### src/rtl/cp0_exc_ctrl.sv
`default_nettype none
// ---------------------------------------------------------------------------
// cp0_exc_ctrl : CP0 registers (SR/Cause/EPC/PRId) and exception/interrupt
//                entry, eret and pipeline flush/redirect control.
// Revision     : 1.0
// ---------------------------------------------------------------------------
module cp0_exc_ctrl #(
  parameter logic [31:0] HANDLER_ADDR = 32'h0000_4180,
  parameter logic [31:0] PRID_VALUE   = 32'h4D49_5053,
  parameter logic [31:0] SR_RESET     = 32'h0000_0000
) (
  input  logic        clk,
  input  logic        reset,
  input  logic [31:0] i_pc,
  input  logic        i_isInserted,
  input  logic        i_isBD,
  input  logic [4:0]  i_excCode,
  input  logic [5:0]  i_hwInt,
  input  logic        i_we,
  input  logic [4:0]  i_addr,
  input  logic [31:0] i_wdata,
  input  logic        i_eret,
  output logic [31:0] o_rdata,
  output logic [31:0] o_epc,
  output logic        o_flush,
  output logic        o_squashM,
  output logic        o_redirect,
  output logic [31:0] o_redirectPC
);

  localparam logic [31:0] c_sr_mask = 32'h0000_FC03;

  logic [31:0] sr_q, sr_d;
  logic [31:0] cause_q, cause_d;
  logic [31:0] epc_q, epc_d;

  logic        w_irq, w_exc, w_ret, w_entry, w_mtc0;
  logic [31:0] w_pc_adj;

  assign w_irq   = (|(cause_q[15:10] & sr_q[15:10])) & sr_q[0] & ~sr_q[1];
  assign w_exc   = (i_excCode != 5'd0) & ~i_isInserted & ~sr_q[1];
  assign w_ret   = i_eret & ~i_isInserted;
  assign w_entry = w_irq | w_exc;
  assign w_mtc0  = i_we & ~i_isInserted & ~w_entry & ~w_ret;

  // Delay-slot instructions restart at the branch so the branch re-executes.
  assign w_pc_adj = i_isBD ? (i_pc - 32'd4) : i_pc;

  always_comb begin
    sr_d         = sr_q;
    cause_d      = cause_q;
    epc_d        = epc_q;
    o_flush      = 1'b0;
    o_squashM    = 1'b0;
    o_redirect   = 1'b0;
    o_redirectPC = HANDLER_ADDR;

    cause_d[15:10] = i_hwInt;

    if (w_entry) begin
      o_flush       = 1'b1;
      o_squashM     = 1'b1;
      o_redirect    = 1'b1;
      o_redirectPC  = HANDLER_ADDR;
      sr_d[1]       = 1'b1;
      cause_d[6:2]  = w_irq ? 5'd0 : i_excCode;
      cause_d[31]   = i_isBD;
      epc_d         = {w_pc_adj[31:2], 2'b00};
    end else if (w_ret) begin
      o_flush      = 1'b1;
      o_redirect   = 1'b1;
      o_redirectPC = epc_q;
      sr_d[1]      = 1'b0;
    end else if (w_mtc0) begin
      case (i_addr)
        5'd12:   sr_d  = i_wdata & c_sr_mask;
        5'd14:   epc_d = {i_wdata[31:2], 2'b00};
        default: ;
      endcase
    end

    if (reset) begin
      sr_d       = SR_RESET & c_sr_mask;
      cause_d    = 32'd0;
      epc_d      = 32'd0;
      o_flush    = 1'b0;
      o_squashM  = 1'b0;
      o_redirect = 1'b0;
    end
  end

  always_ff @(posedge clk) begin
    sr_q    <= sr_d;
    cause_q <= cause_d;
    epc_q   <= epc_d;
  end

  always_comb begin
    o_rdata = 32'd0;
    case (i_addr)
      5'd12:   o_rdata = sr_q;
      5'd13:   o_rdata = cause_q;
      5'd14:   o_rdata = epc_q;
      5'd15:   o_rdata = PRID_VALUE;
      default: o_rdata = 32'd0;
    endcase
  end

  assign o_epc = epc_q;

endmodule
`default_nettype wire

### config.mk
export PLATFORM = asap7
export DESIGN_NAME = cp0_exc_ctrl
export DESIGN_NICKNAME = d
export VERILOG_FILES = /design/src/rtl/cp0_exc_ctrl.sv
export SDC_FILE = /design/constraint.sdc
export NUM_CORES = 1
export LEC_CHECK = 0
export ABC_AREA = 1
export BUFFER_PORTS_ARGS = -buffer_cell BUFx2_ASAP7_75t_R
export CAP_MARGIN = 5
export CORE_MARGIN = 1
export CORE_UTILIZATION = 35
export CORNER = BC
export DETAILED_ROUTE_END_ITERATION = 10
export PLACE_DENSITY = 0.59
export RECOVER_POWER = 25
export SLEW_MARGIN = 10
export SYNTH_ARGS = -nofsm -noshare
export SYNTH_HDL_FRONTEND = slang
export SYNTH_SLANG_ARGS = --single-unit
### constraint.sdc
# times in ps, capacitances in fF
create_clock -name clk -period 490 [get_ports clk]
set_input_delay 24.5 -clock clk [delete_from_list [all_inputs] [get_ports clk]]
set_output_delay 24.5 -clock clk [all_outputs]
set_load 5 [all_outputs]
==> impl_results.md, run 1 <==
- Final setup viols: 0
- Synth top area cells: DFFHQNx1, NOR2x1, AND3x1
- # rows: 48
- Hold Crit Class: primary input to register
- Clk_skew: 3.20 ps
- Num Clock Sinks: 50
- CP max-delay cell: DFFHQNx1
- Final setup TNS: 0 ps
- Crit-path max cell delay: 43 ps
- HPWL after detailed placement: 1400 um
- Vias in the first global route: 5,207
- Initial DRC count: 82
- Fill cells: 969
- Number of CTS-inserted buffers: 5
- Clock Latency Late Sink: 44 ps
- Nets@finish: 821
- Outcome: completed
- WL M2: 653 um
- Yosys warns: 1
- XOR/XNOR Fraction of Synth Area: 0.0312
- Core ar.: 171 sq um
- Max frequency: 2.96 GHz
- Final setup margin: 152 ps
- Share of cells above drive strength 1: 0.393
- RD Place Congestion: 0.571
- Die area: 234 sq um
- Die X: 15.3 um
- Flip-flop and latch area: 14.6 sq um
- Multi-input combinational cell area: 39.8 sq um
- Max clock buf depth: 2
- Worst path depth: 8
- DR pass1 iterations: 3
- Final period util: 0.690
- WL M4: 142 um
- Simple-gate area share of the yosys netlist: 0.340
- P_leak: 46.3 nW
- Ant. Diodes: 0
- DIE HEIGHT: 15.3 um
- Final Core Density: 0.444
- Tot GR Track Use: 0.0885
- Worst-Margin Slew: 162 ps
- Yosys reg bits: 50
- Post-route cell area: 76.1 sq um
- Cell breakdown of the critical path: INVx1 > AOI22x1 > NAND2x1 > OAI21x1 > NAND2x2 > INVx4 > AND3x1 > BUFx2
- Fin. max-slew vios: 0
- I/O Buffers: 178
- Headroom to the max-slew limit: 0.493
- CP endpoint kind: output port
- Pre-CTS setup slack: 216 ps
- Fin crit period: 338 ps
- Starting Density: 0.360
- Worst R2R Path Depth: 8
- Critical path required time: 466 ps
- Sequential share of the synthesized area: 0.236
- WL per Instance: 2.07 um
- H-tree depth: 2
- I/O pin count: 185
- WL M3: 780 um
- PD cells: 5330 nW/um^2
- CP arrival: 314 ps
- Critical path class: register to output port
- Hold path cells: 4
- Vias per cell: 6.42
- Max VDD drop: 1.84 mV
- Area added between synthesis and finish: 23.2%
- Adder-Cell Fraction of Synth Area: 0
- Post-Place Cell Area: 74.4 sq um
- Syn Std Cell Area: 61.8 sq um
- Complex-gate fraction of the synthesized area: 0.274
- Commonest non-fill, non-tap cells in the layout: BUFx2, INVx1, NOR2x1
- Leading area contributor after synthesis: DFFHQNx1
- Largest family of logic cells by synthesized area: simple AND/OR/NAND/NOR gates
- Max FO, Critical Path: 50
- Routed Antenna Nets: 0
- Primary FF master, synth: DFFHQNx1
- Via count: 5,338
- Syn_area_per_cell: 0.109 sq um
- Crit path launch type: register
- Resize count post-CTS: 0
- RSZ-0062 raised after global routing: no
- DRC viols: 0
- Root buffer cell: BUFx4
- Synthesized instance count: 566
- Post-synthesis cell type count: 32
- Pin count of the biggest net entering global routing: 51
- Commonest non-fill, non-tap cell in the layout: BUFx2
- Synth async-reset ratio: 0
- TritonCTS clock tree: done
- Crit path buf inv count: 3
- Hold Fails Final Rpt: 0
- Clock-pin slew on the worst setup and hold paths: 22 ps
- Top cell type's share of synthesized area: 0.236
- First-pass GRT wire length: 2610 um
- Max cap viols: 0
- Crit path max-delay family: buffers and inverters
- Total Wirelength: 1720 um
- Overflow after GRT: 0
layer usage:
layer	vias to the layer above	GRT usage	share of wire
M1	2156	-	-
M2	2751	0.193	0.38
M3	305	0.173	0.45
M4	126	0.0240	0.083
M5	0	0.0427	0.083
M6	0	0	0
M7	-	0	0
kinds of logic (layout without fill, tap and decap cells):
kind of cell / count (synthesis) / after routing
flip-flops: 50 / 50
buffers and inverters: 123 / 289
AND/OR/NAND/NOR: 223 / 223
other: 1 / 4
XOR/XNOR: 12 / 12
AO/OA/AOI/OAI: 157 / 157
cell type report:
cell class                 instances  share of cell area
clock inverter                     2             0.00230
timing repair buffer             193               0.185
multi-input combinational        392               0.523
inverter                          89              0.0521
clock buffer                       5             0.00670
tap                               96              0.0368
tie                                4             0.00230
sequential                        50               0.191
through the flow:
stage | instances | power, mW | hold WS (ps)
final | 831 | 0.406 | 1.64
after global routing | 831 | 0.419 | 0.0987
after CTS | 829 | 0.407 | 0.913
after detailed placement | 810 | 0.329 | 38.5
after global placement | 810 | 0.328 | 38.8
after floorplan | 569 | 0.290 | 26.7
sequential cells by signal, summed over array words and instances, names as in the netlist:
register,cells
cause_q,12
sr_q,8
o_epc,30
synth_stat cells, types with 2 or more instances:
library cell	n
AND2x2	42
DFFHQNx1	50
AO22x1	6
NAND2x1	44
NAND3x1	6
AOI21x1	30
AOI22x1	2
BUFx12f	2
NAND2x2	3
BUFx2	19
OA21x2	22
BUFx3	8
OR4x1	2
INVx1	86
BUFx6f	5
AND3x1	52
XOR2x2	10
AO221x1	2
XNOR2x2	2
AOI211x1	3
OAI21x1	38
AO32x1	4
NOR3x1	7
OR2x2	2
INVx2	2
NOR2x1	60
NOR2x2	3
AO21x1	50
path summary, 6_finish.rpt:
| check | start | end | slack (ps) |
|---|---|---|---|
| max reg2reg | sr_q[1] | o_epc[26] | 217 |
| max | sr_q[13] | o_redirectPC[21] | 152 |
| min | i_wdata[1] | sr_q[1] | 2 |
| min reg2reg | o_epc[9] | o_epc[9] | 47 |
power by group:
group	switching, mW	internal [mW]
combinational	0.0957	0.0593
sequential	0.00461	0.166
clock	0.0524	0.0276
tightest hold or removal path: cells and delay by family:
family          cells  cell delay (ps)
buf+inv             2               15
simple gates        1               13
compound gates      1                7
timing repair:
item                                   4_1_cts  5_1_grt
hold buffers                                12        2
setup buffers                                0        0
endpoints found under the hold margin       12        2
(Power assumes the default switching activity.)
==> inputs of run 2 (changes only) <==
--- a/config.mk
+++ b/config.mk
@@ -12,7 +12,7 @@
 export CORE_UTILIZATION = 35
 export CORNER = BC
 export DETAILED_ROUTE_END_ITERATION = 10
-export PLACE_DENSITY = 0.59
+export PLACE_DENSITY = 0.61
 export RECOVER_POWER = 25
 export SLEW_MARGIN = 10
 export SYNTH_ARGS = -nofsm -noshare
==> constraint.sdc (replaced) <==
# times in ps, capacitances in fF
create_clock -name clk -period 300 [get_ports clk]
set_input_delay 15 -clock clk [delete_from_list [all_inputs] [get_ports clk]]
set_output_delay 15 -clock clk [all_outputs]
set_load 5 [all_outputs]
==> impl_results.md, run 2 (synthesis gave the netlist of run 1 again) <==
- Hold Fails Final Rpt: 0 (unchanged)
- Critical path required time: 285 ps (-181 ps)
- Max clock buf depth: 2 (unchanged)
- RSZ-0062 raised after global routing: no
- Clock Latency Late Sink: 44 ps (about the same)
- WL per Instance: 1.98 um (-4.4%)
- P_leak: 49.8 nW (+7.4%)
- Final Power: 0.768 mW (+90%)
- Final period util: 0.975
- Via count: 5,581 (+4.6%)
- Tot GR Track Use: 0.0890 (+0.000502)
- Clock-pin slew on the worst setup and hold paths: 23 ps (about the same)
- # rows: 48 (unchanged)
- Largest register FFs: 30 (unchanged)
- Vias in the first global route: 5,466 (+5.0%)
- I/O pin count: 185 (unchanged)
- Die X: 15.3 um (unchanged)
- Fin crit period: 292 ps
- Fin Hold WS: 1.94 ps (+0.300 ps)
- Number of CTS-inserted buffers: 5 (unchanged)
- Overflow after GRT: 0 (unchanged)
- Hold Crit Class: primary input to register
- Setup bufs post-CTS: 0 (unchanged)
- First-pass GRT wire length: 2630 um (+0.81%)
- I/O Buffers: 178 (unchanged)
- Headroom to the max-slew limit: 0.653 (+0.159)
- Core ar.: 171 sq um (unchanged)
- Vias per cell: 6.33 (-1.4%)
- Final setup TNS: 0 ps (unchanged)
- Outcome: completed
- Fin. max-slew vios: 0 (unchanged)
- CP arrival: 277 ps (-36 ps)
- PD cells: 9520 nW/um^2 (+79%)
- Commonest non-fill, non-tap cells in the layout: BUFx2, INVx1, NOR2x1
- DR pass1 iterations: 4 (+1)
- Num Clock Sinks: 50 (unchanged)
- Routed Antenna Nets: 0 (unchanged)
- Starting Density: 0.360 (unchanged)
- Max cap viols: 0 (unchanged)
- H-tree depth: 2 (unchanged)
- Share of cells above drive strength 1: 0.432 (+0.0386)
- Crit path launch type: register
- RD Place Congestion: 0.589 (+3.0%)
- DIE HEIGHT: 15.3 um (unchanged)
- Die area: 234 sq um (unchanged)
- Ant. Diodes: 0 (unchanged)
- Pin count of the biggest net entering global routing: 31 (-39%)
- DRC viols: 0 (unchanged)
- Final setup viols: 0 (unchanged)
- Max VDD drop: 4.25 mV (+130%)
- Commonest non-fill, non-tap cell in the layout: BUFx2
- Clk_skew: 2.91 ps (-0.286 ps)
- Area added between synthesis and finish: 30.6%
- Nets@finish: 870 (+6.0%)
- Critical path class: register to output port
- TritonCTS clock tree: done
- HPWL after detailed placement: 1410 um (+0.88%)
- Max frequency: 3.42 GHz
- Total Wirelength: 1740 um (+1.4%)
- CP endpoint kind: output port
- Final Core Density: 0.471 (+0.0266)
- Initial DRC count: 112 (+37%)
- Worst-Margin Slew: 111 ps (-51.0 ps)
- Root buffer cell: BUFx4
- Max FO, Critical Path: 19 (-62%)
[run 2: cell types whose count changed in the layout (fill, tap and decap cells not counted), sizes merged]
| cell | before | now |
|---|---|---|
| BUF | 198 | 249 |
| INV | 91 | 90 |
[run 2: area by class of cell]
type                    instances  area [sq um]
clock buffers                   7          1.39
clock inverters                 1        0.0729
fillers                       980          90.8
inverters                      89          3.98
multi-input cells             392          39.8
flip-flops and latches         50          14.6
well taps                      96          2.80
tie cells                       4         0.175
repair buffers                242          17.9
[run 2: repair_timing]
action / in CTS / in global routing
gates resized for setup: 0 / 1
hold buffers: 57 / 0
hold endpoints to repair: 45 / 0
endpoints found under the setup margin: 0 / 20
[run 2: critical path, stage by stage (launching register included)]
cell and delay (ps):
DFFHQNx1 43, INVx1 12, AOI22x1 13, NAND2x1 10
OAI21x1 25, NAND2x2 24, INVx5 25, BUFx6f 24
AND3x1 22, BUFx2 20
[run 2: path summary, 6_finish.rpt]
kind	start	end	slack, ps	cells after the start
max	sr_q[13]	o_redirectPC[26]	8	9
min	i_isBD	cause_q[31]	2	3
max reg2reg	sr_q[13]	o_epc[28]	51	11
min reg2reg	o_epc[6]	o_epc[6]	47	2
[run 2: report_power, final]
part           switching (mW)  total [mW]  internal, mW
sequential            0.00748       0.278         0.271
clock                  0.0912       0.222         0.130
combinational           0.161       0.268         0.107
[run 2: layer usage]
| layer | part of all wire | global-route usage | wire length (um) | up-vias |
|---|---|---|---|---|
| M7 | 0 | 0 | 0 | - |
| M6 | 0 | 0 | 0 | 0 |
| M5 | 0.071 | 0.0388 | 124 | 0 |
| M4 | 0.084 | 0.0246 | 147 | 128 |
| M3 | 0.46 | 0.178 | 808 | 352 |
| M2 | 0.38 | 0.192 | 663 | 2846 |
| M1 | - | - | - | 2255 |
[run 2: per-stage QoR]
stage	cell area (sq um)	setup slack, ps	std cells
floorplan	61.9	90.5	569
finish	80.7	7.61	881
global route	80.7	1.27	881
CTS	80.7	4.24	881
global placement	75.1	57.6	816
detailed placement	75.1	55.6	816
==> inputs of run 3 (changes only) <==
--- a/config.mk
+++ b/config.mk
@@ -6,13 +6,13 @@
 export NUM_CORES = 1
 export LEC_CHECK = 0
 export ABC_AREA = 1
-export BUFFER_PORTS_ARGS = -buffer_cell BUFx2_ASAP7_75t_R
 export CAP_MARGIN = 5
 export CORE_MARGIN = 1
 export CORE_UTILIZATION = 35
 export CORNER = BC
 export DETAILED_ROUTE_END_ITERATION = 10
-export PLACE_DENSITY = 0.61
+export DONT_BUFFER_PORTS = 1
+export PLACE_DENSITY = 0.51
 export RECOVER_POWER = 25
 export SLEW_MARGIN = 10
 export SYNTH_ARGS = -nofsm -noshare
==> impl_results.md, run 3 (synthesis gave the netlist of run 1 again) <==
- Nets@finish: 773 (-11%)
- Overflow after GRT: 0 (unchanged)
- Max cap viols: 0 (unchanged)
- First-pass GRT wire length: 2550 um (-2.8%)
- DIE HEIGHT: 15.3 um (unchanged)
- Fin Hold WS: 0.778 ps (-1.17 ps)
- Ant. Diodes: 0 (unchanged)
- Starting Density: 0.360 (unchanged)
- Num Clock Sinks: 50 (unchanged)
- Outcome: completed
- Fin. max-slew vios: 0 (unchanged)
- P_leak: 43.9 nW (-12%)
- Final period util: 0.955 (-0.0198)
- Flip-flop and latch area: 14.6 sq um (unchanged)
- H-tree depth: 2 (unchanged)
- Pre-CTS setup slack: 49.4 ps (-6.27 ps)
- Final setup margin: 13.6 ps (+5.95 ps)
- Post-route cell area: 73.3 sq um (-9.2%)
- Commonest non-fill, non-tap cells in the layout: BUFx2, INVx1, NOR2x1
- Final setup TNS: 0 ps (unchanged)
- I/O Buffers: 0 (-100%)
- Flop2flop setup slack: 34 ps (-17 ps)
- Clock Latency Late Sink: 45 ps (about the same)
- Worst Hold Endpoint: o_epc[17]
- I/O pin count: 185 (unchanged)
- Total Wirelength: 1720 um (-1.5%)
- Multi-input combinational cell area: 39.8 sq um (unchanged)
- CP arrival: 271 ps (-6 ps)
- DRC viols: 0 (unchanged)
- Final setup viols: 0 (unchanged)
- Routed Antenna Nets: 0 (unchanged)
- WL per Instance: 2.19 um (+11%)
- Hold path cells: 4 (+1)
- RSZ-0062 raised after global routing: no
- Tot GR Track Use: 0.0876 (-0.00140)
- Root buffer cell: BUFx4
- Max frequency: 3.49 GHz (+2.1%)
- Fill cells: 984 (+0.41%)
- Worst R2R Path Depth: 9 (-2)
- Final Core Density: 0.427 (-0.0433)
- PD cells: 9880 nW/um^2 (+3.7%)
- Fin crit period: 286 ps (-5.95 ps)
- Via count: 5,131 (-8.1%)
- HP Start: i_pc[17]
- HPWL after detailed placement: 1320 um (-6.6%)
- Vias per cell: 6.54 (+3.3%)
- Initial DRC count: 52 (-54%)
- Headroom to the max-slew limit: 0.494 (-0.158)
- Vias in the first global route: 4,981 (-8.9%)
- Die X: 15.3 um (unchanged)
- Worst-Margin Slew: 162 ps (+50.7 ps)
- Max clock buf depth: 2 (unchanged)
- FF-to-FF End: o_epc[2]
- Final Power: 0.724 mW (-5.8%)
- Clk_skew: 3.87 ps (+0.959 ps)
- Critical path required time: 285 ps (about the same)
- Largest register FFs: 30 (unchanged)
- Die area: 234 sq um (unchanged)
- Dpl cells: 634 (-22%)
- Post-Place Cell Area: 61.6 sq um (-18%)
- Crit path launch type: register
- Pin count of the biggest net entering global routing: 51 (+65%)
- Clock-pin slew on the worst setup and hold paths: 21 ps (-2 ps)
- RD Place Congestion: 0.559 (-5.0%)
- Setup bufs post-CTS: 0 (unchanged)
- Worst r2r src: sr_q[1]
- CP endpoint kind: output port
- # rows: 48 (unchanged)
- Number of CTS-inserted buffers: 5 (unchanged)
- Max VDD drop: 3.11 mV (-27%)
- Hold Crit Class: primary input to register
- DR pass1 iterations: 3 (-1)
- Area added between synthesis and finish: 18.6%
- Core ar.: 171 sq um (unchanged)
- Non-filler cells, final: 784 (-11%)
- Critical path class: register to output port
- TritonCTS clock tree: done
- Hold Fails Final Rpt: 0 (unchanged)
- Share of cells above drive strength 1: 0.352 (-0.0801)
- Max FO, Critical Path: 50 (+31)
- Commonest non-fill, non-tap cell in the layout: BUFx2
==> run 3: cell types whose count changed in the layout (fill, tap and decap cells not counted) <==
cell	before	now
BUFx12	0	1
BUFx2	235	142
BUFx24	2	1
BUFx3	5	3
BUFx4f	0	1
BUFx6f	2	0
INVx3	1	0
INVx4	0	1
INVx5	1	0
==> run 3: metal layers <==
metal | track usage | routed length [um]
M7 | 0 | 0
M5 | 0.0382 | 134
M3 | 0.168 | 759
M6 | 0 | 0
M4 | 0.0318 | 163
M2 | 0.191 | 659
==> run 3: worst max-delay path, stage by stage (launching register included) <==
cell and delay, ps:
DFFHQNx1 43, INVx1 11, AO22x1 23, OAI21x1 26
NAND2x2 21, INVx4 40, AND3x1 44
==> run 3: layout make-up <==
class                   count  area share
clock buffers               8      0.0177
inverters                  89      0.0541
multi-input cells         392       0.544
flip-flops and latches     50       0.199
well taps                  96      0.0382
tie cells                   4     0.00239
repair buffers            145       0.145
==> run 3: worst max path at each step <==
stage / from / to / slack (ps) / cells past startpoint
after floorplan: sr_q[10] / o_redirect / 91 / 9
after global placement: sr_q[1] / o_epc[2] / 52 / 8
after detailed placement: sr_q[1] / o_epc[2] / 49 / 8
after CTS: sr_q[15] / o_redirectPC[29] / 21 / 6
after global routing: sr_q[13] / o_redirectPC[24] / 4 / 7
final: sr_q[15] / o_redirectPC[22] / 14 / 6
==> run 3: repair_timing <==
action                     4_1_cts  5_1_grt
hold buffers                   129       13
hold endpoints to repair        50       13
gates resized for setup          0        0
setup endpoints to repair        0        0
==> run 3: where the power goes <==
part	internal (mW)	switching (mW)	leakage, nW
combinational	0.0957	0.147	34.6
sequential	0.271	0.00755	8.09
clock	0.115	0.0873	1.15
total	0.482	0.242	43.9
